$ cat config.mk
export PLATFORM = asap7
export DESIGN_NAME = reg_link_writer
export DESIGN_NICKNAME = d
export VERILOG_FILES = /design/src/rtl/reg_link_writer.sv
export SDC_FILE = /design/constraint.sdc
export NUM_CORES = 1
export LEC_CHECK = 0
export BUFFER_PORTS_ARGS = -buffer_cell BUFx4_ASAP7_75t_R
export CAP_MARGIN = 20
export CORE_ASPECT_RATIO = 0.75
export CORE_MARGIN = 1
export CORE_UTILIZATION = 50
export CORNER = BC
export DETAILED_ROUTE_END_ITERATION = 10
export GPL_ROUTABILITY_DRIVEN = 0
export PLACE_DENSITY = 0.83
export SLEW_MARGIN = 20
export SYNTH_ARGS = -nofsm -noshare
export SYNTH_HDL_FRONTEND = slang
export SYNTH_SLANG_ARGS = --single-unit
$ cat constraint.sdc
# times in ps, capacitances in fF
create_clock -name clk -period 600 [get_ports clk]
set_input_delay 120 -clock clk [delete_from_list [all_inputs] [get_ports clk]]
set_output_delay 120 -clock clk [all_outputs]
set_load 5 [all_outputs]
$ cat src/rtl/reg_link_writer.sv
// reg_link_writer: host-side transmitter for the two-phase byte-serial
// register write link. Sends the low byte, drops data_part, sends the high
// byte, then raises data_part to commit. Optionally waits for the receiver's
// echo of each data_part edge before starting the hold count.
//
// state    | meaning
// ---------+----------------------------------------------------------
// IDLE     | ready for a request, data_part high, link data parked
// LO_SETUP | low byte and address driven, data_part still high
// LO_HOLD  | data_part low (low byte latched by receiver), holding
// HI_SETUP | high byte driven, data_part still low
// HI_HOLD  | data_part high (write committed by receiver), holding
module reg_link_writer #(
  parameter int ADDR_BITS      = 3,
  parameter int SETUP_CYCLES   = 2,
  parameter int HOLD_CYCLES    = 4,
  parameter int TIMEOUT_CYCLES = 255
) (
  input  logic                 clk,
  input  logic                 reset,
  input  logic                 in_valid,
  output logic                 in_ready,
  input  logic [ADDR_BITS-1:0] in_addr,
  input  logic [15:0]          in_data,
  input  logic                 echo_en,
  output logic [7:0]           data_out,
  output logic [ADDR_BITS-1:0] addr_out,
  output logic                 data_part_out,
  output logic                 echo_out,
  input  logic                 echo_in,
  output logic                 busy,
  output logic                 done,
  output logic                 timeout_err
);

  typedef enum logic [2:0] {
    IDLE     = 3'd0,
    LO_SETUP = 3'd1,
    LO_HOLD  = 3'd2,
    HI_SETUP = 3'd3,
    HI_HOLD  = 3'd4
  } state_t;

  // Down-counters load N-1 and finish on the cycle they read zero.
  localparam logic [3:0] SETUP_LOAD = 4'(SETUP_CYCLES - 1);
  localparam logic [3:0] HOLD_LOAD  = 4'(HOLD_CYCLES - 1);
  localparam logic [7:0] TMO_LOAD   = 8'(TIMEOUT_CYCLES - 1);

  state_t      state;
  logic [3:0]  phase_cnt;
  logic [7:0]  tmo_cnt;
  logic        hold_go;
  logic        echo_mode;
  logic [7:0]  hi_byte;
  logic        echo_meta;
  logic        echo_sync;
  logic        hold_run;
  logic        tmo_hit;

  // The echo line shadows data_part exactly; the receiver loops it back.
  assign echo_out = data_part_out;

  // Hold counting proceeds once the echo has matched (or timed out), or
  // immediately when echo acknowledgement is not in use.
  assign hold_run = !echo_mode || hold_go || (echo_sync == data_part_out);
  assign tmo_hit  = (tmo_cnt == 8'd0);

  // Two-flop synchroniser for the asynchronous echo return; idles high.
  always_ff @(posedge clk) begin
    if (reset) begin
      echo_meta <= 1'b1;
      echo_sync <= 1'b1;
    end else begin
      echo_meta <= echo_in;
      echo_sync <= echo_meta;
    end
  end

  // Link sequencer: all link and handshake outputs are registered here.
  always_ff @(posedge clk) begin
    if (reset) begin
      state         <= IDLE;
      phase_cnt     <= 4'd0;
      tmo_cnt       <= 8'd0;
      hold_go       <= 1'b0;
      echo_mode     <= 1'b0;
      hi_byte       <= 8'd0;
      data_out      <= 8'd0;
      addr_out      <= '0;
      data_part_out <= 1'b1;
      in_ready      <= 1'b1;
      busy          <= 1'b0;
      done          <= 1'b0;
      timeout_err   <= 1'b0;
    end else begin
      done <= 1'b0;
      case (state)
        IDLE: begin
          data_part_out <= 1'b1;
          if (in_valid && in_ready) begin
            state       <= LO_SETUP;
            phase_cnt   <= SETUP_LOAD;
            echo_mode   <= echo_en;
            hi_byte     <= in_data[15:8];
            data_out    <= in_data[7:0];
            addr_out    <= in_addr;
            in_ready    <= 1'b0;
            busy        <= 1'b1;
            timeout_err <= 1'b0;
          end
        end

        LO_SETUP, HI_SETUP: begin
          if (phase_cnt == 4'd0) begin
            state         <= (state == LO_SETUP) ? LO_HOLD : HI_HOLD;
            phase_cnt     <= HOLD_LOAD;
            tmo_cnt       <= TMO_LOAD;
            hold_go       <= 1'b0;
            data_part_out <= (state == HI_SETUP);
          end else begin
            phase_cnt <= phase_cnt - 4'd1;
          end
        end

        LO_HOLD, HI_HOLD: begin
          if (hold_run) begin
            hold_go <= 1'b1;
            if (phase_cnt == 4'd0) begin
              if (state == LO_HOLD) begin
                state     <= HI_SETUP;
                phase_cnt <= SETUP_LOAD;
                data_out  <= hi_byte;
              end else begin
                state    <= IDLE;
                in_ready <= 1'b1;
                busy     <= 1'b0;
                done     <= 1'b1;
              end
            end else begin
              phase_cnt <= phase_cnt - 4'd1;
            end
          end else if (tmo_hit) begin
            // No abort on timeout: flag it and carry on so the word stays intact.
            timeout_err <= 1'b1;
            hold_go     <= 1'b1;
          end else begin
            tmo_cnt <= tmo_cnt - 8'd1;
          end
        end

        default: begin
          state <= IDLE;
        end
      endcase
    end
  end

endmodule

# Word level (Yosys, flattened, before mapping)
# Cells that the tools add are included.
# word_totals
reg_bits	43
input_bits	24
out_inout_bits	17
word_cells	100
# op_classes
addsub	2
eq_ne	16
mux	41
bitwise	3
n_reduce_logical	23
# ops
cell	count
8-bit two-way mux	7
8-bit one-hot mux with 2 select lines	2
4-bit two-way mux	5
2-bit inequality test (second input constant)	9
4-bit AND reduction	4
3-bit two-way mux	5
1-bit two-way mux	14
4-bit one-hot mux with 3 select lines	1
1-bit one-hot mux with 2 select lines	5
5-bit AND reduction	2
3-bit one-hot mux with 3 select lines	1
8-bit logical NOT	1
8-bit by 1-bit subtractor with 8-bit output (second input constant)	1
3-bit by 2-bit equality test with 1-bit output (second input constant)	2
3-bit inequality test (second input constant)	2
2-bit nonzero test	3
4-bit logical NOT	1
2-bit AND reduction	2
2-bit OR reduction	2
4-bit OR reduction	1
4-bit by 1-bit subtractor with 4-bit output (second input constant)	1
3-bit by 1-bit equality test with 1-bit output (second input constant)	1
3-bit equality test (second input constant)	1
3-bit logical NOT	1
other kinds (8)	11

# Longest topological paths before layout
# Gate-level depths: netlist (run 1).
# depth
ltp_word	5
mapped_depth	7
ltp_nobuf	5

# Least setup slack after synthesis (run 1)
# OpenSTA, ideal clock, no wires.
# synth_path
path_type	input to register
from	input port in_valid
to	register echo_mode
setup_ps	15.2
arrival_time_ps	229.9
required_time_ps	584.8
slack_ps	354.9
stages	6
n_path_buf	2
cell_sequence	INVx1 > OR4x1 > BUFx2 > BUFx3 > NAND2x1 > OA211x2
# synth_between
elab_chain_len	2
# synth_lines
element	line	source
start: declaration	21	input logic in_valid,
1-bit logical AND	100	if (in_valid && in_ready) begin
2-bit AND reduction (no source line)	-	
end signal: assignment	103	echo_mode <= echo_en;
end: declaration	53	logic echo_mode;
# Every way passes these cells.
# A chain may end at the register's enable or synchronous reset.

# Final worst setup path (run 1)
# layout_path
from	register state[2]
to	register tmo_cnt[2]
# layout_between
elab_chain_len	4
word_cells_on_any_way	12
cone_classes	7 x eq/ne; 1 x mux; 4 x reduce/logical
# layout_lines
element	line	source
start: declaration	49	state_t state;
start signal: assignment	115	state <= (state == LO_SETUP) ? LO_HOLD : HI_HOLD;
3-bit by 2-bit equality test with 1-bit output (tied with other cells)	97	case (state)
2-bit OR reduction	97	
2-bit inequality test (no source line) or 2-bit nonzero test (tied branches)	-	
4-bit AND reduction (no source line)	-	
end signal: assignment	147	tmo_cnt <= tmo_cnt - 8'd1;
end: declaration	51	logic [7:0] tmo_cnt;
# Several ways; a longest one is shown, not always the timed one.

==> flow_summary.json, run 1 <==
{
  "slew_viol_final": 0,
  "fin_crit_sh_pct": 49.3,
  "first_pass_iters": 4,
  "cp-end-kind": "register",
  "drtIter0Drc": 36,
  "hpwl_um": 391,
  "die_h_um": 9.00,
  "ys_ff_latch": 43,
  "routedWlPerCell_um": 1.68,
  "cts_tree": "done",
  "yosysMostFrequentCell": "DFFHQNx1",
  "die_area_um2": 102,
  "cts_resized": 0,
  "fin_area_um2": 37.4,
  "nets": 302,
  "clk_path_buf_depth": 2,
  "cts_setup_buffers": 0,
  "synth_cells": 248,
  "r2r-start": "state[2]",
  "swShare_pct": 39.9,
  "numClockSinks": 43,
  "max_cap_violations": 0,
  "cts_max_level": 2,
  "power.switching_w": 0.000235,
  "synth_warnings": 1,
  "boundaryPins": 41,
  "critical_path.max_stage_delay_ps": 87,
  "yosysSeqAreaShare_pct": 38.3,
  "postRouteAntennaNets": 0,
  "clock-root-buffer": "BUFx2",
  "worst_pin_slew_ps": 157,
  "synth_area_leader_cell": "DFFHQNx1",
  "pwr-share-seq_pct": 35.7,
  "netlist_area_um2": 32.7,
  "critPathLaunch": "state[2]",
  "vdd_drop_max_v": 0.00417,
  "critPathBufInv": 0,
  "num_rows": 25,
  "p_int_w": 0.000354,
  "cp.required_ps": 628,
  "relSlewSlack_pct": 50.9,
  "timing.fmax_mhz": 3380,
  "final.setup.tns_ps": 0,
  "antenna_cells": 0,
  "setup_viol": 0,
  "power_w": 0.000589,
  "synth_top_cells_by_count": "DFFHQNx1, INVx1, NAND2x1",
  "crit_path_top_delay_cell": "DFFHQNx1",
  "drc": 0,
  "cts_buffers": 5,
  "status": "finished, final reports clean",
  "coreArea_um2": 62.7,
  "timing.final.ws_setup_ps": 304,
  "drive_above_1_share_pct": 35.6,
  "grt-ovfl-total": 0,
  "syn2layout_area_growth_pct": 14.3,
  "initial_core_util_pct": 52.2,
  "combPwrFrac_pct": 52.2,
  "syn_nets": 272,
  "critPathTopFamily": "simple AND/OR/NAND/NOR gates",
  "p_per_area_nw_per_um2": 15800,
  "ctsHoldBuffers": 0,
  "grt_pass1_wl_um": 917,
  "cp-start-kind": "register",
  "period_minus_slack_ps": 296,
  "place_area_um2": 36.5,
  "clk_pin_slew_ps": 29,
  "synth_top_area_share_pct": 38.3,
  "routed-via-count": 2215,
  "die_w_um": 11.3,
  "power.leakage_nw": 22.5,
  "crit_chain": "XOR2x2 > NAND2x1 > NOR3x1 > AND4x1 > AOI211x1",
  "grtUsageTotal_pct": 7.04,
  "ys.flop_type": "DFFHQNx1",
  "grt_max_degree": 28,
  "hold_violations": 0,
  "synth.avg_cell_area_um2": 0.132,
  "yosys-top-cells-area": "DFFHQNx1, AOI211x1, NAND2x1",
  "ys_types": 34,
  "port_buffers": 40,
  "fillerInstances": 326,
  "clk_latency_ps": 41,
  "cp_max_fo": 21,
  "viasPerCell": 6.75,
  "rsz0062_at_grt": "false",
  "wl_um": 550,
  "async_reset_ff_share_pct": 0,
  "hp-class": "register to register",
  "arrival_ps": 324,
  "grt_pass1_vias": 2104,
  "post-place-ws_ps": 299,
  "worstHoldStart": "echo_meta",
  "critPathKind": "register to register",
  "fin_skew_ps": 3.82,
  "p_clk_share_pct": 12.1
}
## power by group through the flow
stage / logic (W) / registers [W] / clock network (W)
floorplan: 0.000285 / 0.000205 / 0
global placement: 0.000304 / 0.000215 / 0
detailed placement: 0.000307 / 0.000215 / 0
CTS: 0.000308 / 0.000210 / 0.0000719
global route: 0.000321 / 0.000213 / 0.0000745
finish: 0.000308 / 0.000210 / 0.0000711
## logic make-up (layout without fill, tap and decap cells)
logic type	after synthesis	count (layout)	synth area share (%)
AOI/OAI and AO/OA	57	57	22.5
xor gates and xnor gates	4	4	1.96
adders and majority gates	1	1	0.401
buffers and inverters	51	81	9.85
DFF	43	43	38.3
and+or+nand+nor	92	92	27.0
## flip-flops by register name, indices dropped and copies added, names as in the netlist
| register | flops |
|---|---|
| addr_out | 3 |
| busy | 1 |
| data_out | 8 |
| data_part_out | 1 |
| done | 1 |
| echo_meta | 1 |
| echo_mode | 1 |
| echo_sync | 1 |
| hi_byte | 8 |
| hold_go | 1 |
| in_ready | 1 |
| phase_cnt | 4 |
| state | 3 |
| timeout_err | 1 |
| tmo_cnt | 8 |
## metal layers
metal	vias up	wire, um	part of all wire [%]	global-route usage, %
M7	-	0	0	0
M6	0	0	0	0
M5	0	16	2.9	1.84
M4	24	66	12	3.67
M3	136	243	44	12.7
M2	1146	223	41	16.3
M1	909	-	-	-
## cell type report
cell class,count,area [um^2],area share [%]
Tap cell,50,1.46,3.90
Inverter,34,1.49,3.98
Sequential cell,43,12.5,33.5
Clock inverter,1,0.0729,0.195
Timing Repair Buffer,40,4.08,10.9
Multi-Input combinational cell,154,16.9,45.3
Clock buffer,6,0.802,2.15
## cell usage in the layout (no fill, tap or decap), types with 2 or more instances in the layout
cell and count:
AND2x2 6, AND3x1 11, AND4x1 12, AND4x2 2
AO21x1 9, AO32x1 2, AOI211x1 15, AOI21x1 2
BUFx2 5, BUFx4 40, DFFHQNx1 43, INVx1 34
NAND2x1 29, NOR2x1 5, NOR3x1 3, OA211x2 17
OA21x2 5, OAI21x1 4, OR2x2 11, OR3x1 7
OR4x1 2, XNOR2x2 3
## stage by stage
step / hold WS [ps] / instances / util (%)
final: 31.5 / 328 / 59.6
after global routing: 33.4 / 328 / 59.6
after detailed placement: 30.6 / 321 / 58.2
after CTS: 31.7 / 328 / 59.6
after global placement: 30.5 / 321 / 58.2
after floorplan: 30.4 / 248 / -
## final timing paths
kind | endpoint | slack (ps) | cells past startpoint
worst max-delay path | tmo_cnt[2] | 304 | 5
worst max register to register | tmo_cnt[2] | 304 | 5
worst min-delay path | echo_sync | 31 | 1
worst min register to register | echo_sync | 31 | 1
(Power assumes the default switching activity.)
==> inputs of run 2 (changes only) <==
==> constraint.sdc (replaced) <==
# times in ps, capacitances in fF
create_clock -name clk -period 292 [get_ports clk]
set_input_delay 58.4 -clock clk [delete_from_list [all_inputs] [get_ports clk]]
set_output_delay 58.4 -clock clk [all_outputs]
set_load 5 [all_outputs]
==> run 2 against run 1 <==
  * Global-route usage down 0.12 points
  * Highest routed layer unchanged
  * Final cell count increased by 1.2%
  * Register-to-register slack got worse by 230 ps
  * First-iteration DRC count increased by 83%
  * Non-clock buffer count is 3 higher
  * Routed wire length is 2.4% lower
  * Worst setup slack lost 230 ps
==> flow_summary.json, run 2 (same netlist as run 1, synthesis figures left out) <==
{
  "status": "finished, final reports clean",
  "cts_tree": "done",
  "place_area_um2": 36.8,
  "cp-end-kind": "register",
  "first_pass_iters": 2,
  "r2r-start": "state[2]",
  "grt_pass1_wl_um": 909,
  "cts_setup_buffers": 0,
  "worst_pin_slew_ps": 104,
  "holdWs_ps": 31.8,
  "die_w_um": 11.3,
  "drc": 0,
  "cts_max_level": 2,
  "die_h_um": 9.00,
  "nets": 305,
  "clk_pin_slew_ps": 30,
  "swShare_pct": 39.6,
  "crit_path_top_delay_cell": "DFFHQNx1",
  "die_area_um2": 102,
  "hp-class": "register to register",
  "hpwl_um": 397,
  "critPathLaunch": "state[2]",
  "relSlewSlack_pct": 67.6,
  "critical_path.max_stage_delay_ps": 63,
  "p_clk_share_pct": 13.1,
  "critPathKind": "register to register",
  "ctsHoldBuffers": 0,
  "viasPerCell": 6.77,
  "cp-start-kind": "register",
  "grt_pass1_vias": 2115,
  "cp.required_ps": 326,
  "grt_max_degree": 28,
  "clock-root-buffer": "BUFx2",
  "cts_buffers": 5,
  "drive_above_1_share_pct": 36.5,
  "postRouteAntennaNets": 0,
  "fin_area_um2": 37.8,
  "routedWlPerCell_um": 1.62,
  "grt-ovfl-total": 0,
  "grtUsageTotal_pct": 6.92,
  "clk_latency_ps": 40,
  "numClockSinks": 43,
  "pwr-share-seq_pct": 35.2,
  "vdd_drop_max_v": 0.00771,
  "antenna_cells": 0,
  "setup_viol": 0,
  "wl_um": 537,
  "cp_max_fo": 27,
  "boundaryPins": 41,
  "layout_commonest_cell": "DFFHQNx1",
  "period_minus_slack_ps": 220,
  "max_cap_violations": 0,
  "arrival_ps": 254,
  "fin_crit_sh_pct": 75.2,
  "final.setup.tns_ps": 0,
  "worstHoldStart": "echo_meta",
  "num_rows": 25,
  "slew_viol_final": 0,
  "clk_path_buf_depth": 2,
  "combPwrFrac_pct": 51.6,
  "p_per_area_nw_per_um2": 32400,
  "power.switching_w": 0.000484,
  "drtIter0Drc": 66,
  "fin_skew_ps": 4.06,
  "p_int_w": 0.000740,
  "power.leakage_nw": 23.0,
  "layout_common_cells": "DFFHQNx1, BUFx4, INVx1",
  "port_buffers": 40,
  "initial_core_util_pct": 52.2,
  "reg_top3": "data_out x8, hi_byte x8, tmo_cnt x8",
  "hold_violations": 0,
  "routed-via-count": 2249,
  "syn2layout_area_growth_pct": 15.6,
  "crit_chain": "BUFx3 > INVx1 > OR4x1 > BUFx3 > NAND2x1 > OA211x2",
  "timing.fmax_mhz": 4560,
  "coreArea_um2": 62.7,
  "crit_top_cell": "BUFx3",
  "power_w": 0.00122,
  "cts_resized": 0,
  "rsz0062_at_grt": "false"
}
==> run 2: cell types whose count changed in the layout (fill, tap and decap cells not counted) <==
cell	before	now
BUFx4f	0	2
BUFx3	0	3
INVx3	1	0
==> run 2: per-layer routing <==
metal  track usage, %  routed length [um]  vias up
M6                  0                   0        0
M7                  0                   0        -
M5               1.67                  17        0
M3               12.3                 234      131
M2               16.2                 216     1179
M4               3.75                  70       23
M1                  -                   -      916
==> run 2: worst max-delay path: cells and delay by family, from the launching register on <==
| kind | cells | cell delay [ps] |
|---|---|---|
| AND/OR/NAND/NOR | 2 | 43 |
| flip-flops | 1 | 63 |
| AO/OA/AOI/OAI | 1 | 21 |
| buffers and inverters | 3 | 78 |
==> run 2: path summary, 6_finish.rpt <==
check                                  end  slack, ps  depth (start not counted)
worst max register to register  hi_byte[6]         72                          6
worst min register to register   echo_sync         32                          1
worst min-delay path             echo_sync         32                          1
worst max-delay path            hi_byte[6]         72                          6
==> run 2: metrics by stage <==
stage,instances,setup slack (ps),utilization (%)
floorplan,248,92.9,-
global placement,324,74.5,58.7
detailed placement,324,73.7,58.7
CTS,332,75.0,60.3
global route,332,65.1,60.3
finish,332,72.5,60.3
==> run 2: layout make-up <==
class,count,area [um^2]
inverter,34,1.49
clock buffer,8,1.04
multi-input combinational,154,16.9
timing repair buffer,43,4.34
sequential,43,12.5
tap,50,1.46
fill,312,24.9
==> run 2: power by group through the flow <==
stage                     Clock (W)  Combinational [W]  Sequential (W)
final                      0.000161           0.000632        0.000431
after CTS                  0.000161           0.000633        0.000431
after floorplan                   0           0.000587        0.000421
after global placement            0           0.000627        0.000441
after global routing       0.000167           0.000659        0.000437
after detailed placement          0           0.000630        0.000440
==> inputs of run 3 (changes only) <==
==> constraint.sdc (replaced) <==
# times in ps, capacitances in fF
create_clock -name clk -period 220 [get_ports clk]
set_input_delay 44 -clock clk [delete_from_list [all_inputs] [get_ports clk]]
set_output_delay 44 -clock clk [all_outputs]
set_load 5 [all_outputs]
==> run 3 against run 2 <==
  * Maximum frequency rose by 11%
  * Flip-flop and latch count is the same
  * Combinational power increased by 38%
  * Register-to-register slack worse by 51 ps
  * Sequential power is 31% higher
  * Die area did not move
  * Worst hold slack got worse by 13 ps
  * Total power up 35%
  * Global-route usage is 0.52 points higher
  * Via count about the same
==> flow_summary.json, run 3 (same netlist as run 1, synthesis figures left out) <==
{
  "r2r_cells": 5,
  "layout_commonest_cell": "DFFHQNx1",
  "grtUsageTotal_pct": 7.44,
  "hold_violations": 0,
  "cp_max_fo": 8,
  "setup_viol": 0,
  "antenna_cells": 0,
  "initial_core_util_pct": 52.2,
  "cts_resized": 0,
  "p_per_area_nw_per_um2": 42800,
  "rsz0062_at_grt": "false",
  "grt_pass1_vias": 2187,
  "cts_tree": "done",
  "cp-start-kind": "register",
  "clk_latency_ps": 41,
  "routed-via-count": 2247,
  "numClockSinks": 43,
  "drc": 0,
  "cp.required_ps": 248,
  "period_minus_slack_ps": 198,
  "whs_path_depth": 2,
  "coreArea_um2": 62.7,
  "timing.fmax_mhz": 5040,
  "worst_pin_slew_ps": 61.7,
  "cts_max_level": 2,
  "postLayoutCoreUtil_pct": 61.4,
  "drtIter0Drc": 45,
  "num_rows": 25,
  "grt_max_degree": 28,
  "grt_pass1_wl_um": 969,
  "routedWlPerCell_um": 1.65,
  "wl_um": 561,
  "postRouteAntennaNets": 0,
  "layout_common_cells": "DFFHQNx1, BUFx4, INVx1",
  "relSlewSlack_pct": 80.7,
  "status": "finished, final reports clean",
  "fin_skew_ps": 4.98,
  "fin_crit_sh_pct": 90.1,
  "first_pass_iters": 4,
  "drive_above_1_share_pct": 38.3,
  "die_w_um": 11.3,
  "cts_setup_buffers": 0,
  "die_area_um2": 102,
  "final.setup.tns_ps": 0,
  "syn2layout_area_growth_pct": 17.7,
  "max_cap_violations": 0,
  "critPathKind": "register to register",
  "power.leakage_nw": 23.9,
  "hpwl_um": 416,
  "power_w": 0.00165,
  "hp-class": "input port to register",
  "ctsHoldBuffers": 0,
  "cts_buffers": 5,
  "grt-ovfl-total": 0,
  "slew_viol_final": 0,
  "boundaryPins": 41,
  "clk_pin_slew_ps": 32,
  "reg_top3": "data_out x8, hi_byte x8, tmo_cnt x8",
  "cp-end-kind": "register",
  "port_buffers": 40,
  "viasPerCell": 6.61,
  "vdd_drop_max_v": 0.0112,
  "clock-root-buffer": "BUFx2",
  "clk_path_buf_depth": 2,
  "arrival_ps": 227,
  "die_h_um": 9.00,
  "nets": 313
}
==> run 3: cell count changes in the layout (fill, tap and decap cells not counted), sizes merged <==
cell and change:
BUF +7, INV +1
==> run 3: critical path: stages (launching register included) <==
cell,delay [ps]
DFFHQNx1,53
XNOR2x2,34
OR3x1,26
OA33x2,40
AO21x1,21
AOI211x1,11
==> run 3: final cells by class <==
cell class	instances	area, um^2
clock buffer	7	0.919
timing repair buffer	51	5.04
clock inverter	1	0.102
inverter	34	1.49
sequential	43	12.5
fill	319	24.2
multi-input combinational	154	16.9
tap	50	1.46
==> run 3: final timing paths <==
| path | start | end | slack, ps |
|---|---|---|---|
| worst min-delay path | echo_in | echo_meta | 19 |
| worst max register to register | data_part_out | tmo_cnt[2] | 22 |
| worst max-delay path | data_part_out | tmo_cnt[2] | 22 |
| worst min register to register | echo_meta | echo_sync | 32 |
==> run 3: per-layer routing <==
metal | GRT usage, % | routed length, um | vias up
M1 | - | - | 932
M2 | 17.4 | 230 | 1160
M3 | 13.2 | 243 | 135
M4 | 4.03 | 71 | 20
M5 | 1.75 | 15 | 0
M6 | 0 | 0 | 0
M7 | 0 | 0 | -
==> run 3: stage by stage <==
step                      worst slack [ps]  cell area, um^2  hold slack (ps)  std cells
final                                 21.7             38.5             18.7        340
after CTS                             23.4             38.5             18.2        340
after detailed placement              22.6             37.5             31.2        332
after floorplan                       20.9             32.7             30.4        248
after global routing                  17.0             38.5             15.6        340
after global placement                24.2             37.5             30.5        332
==> run 3: power by group <==
group | switching [W] | internal (W)
sequential | 0.0000927 | 0.000470
clock | 0.000106 | 0.000107
combinational | 0.000456 | 0.000416
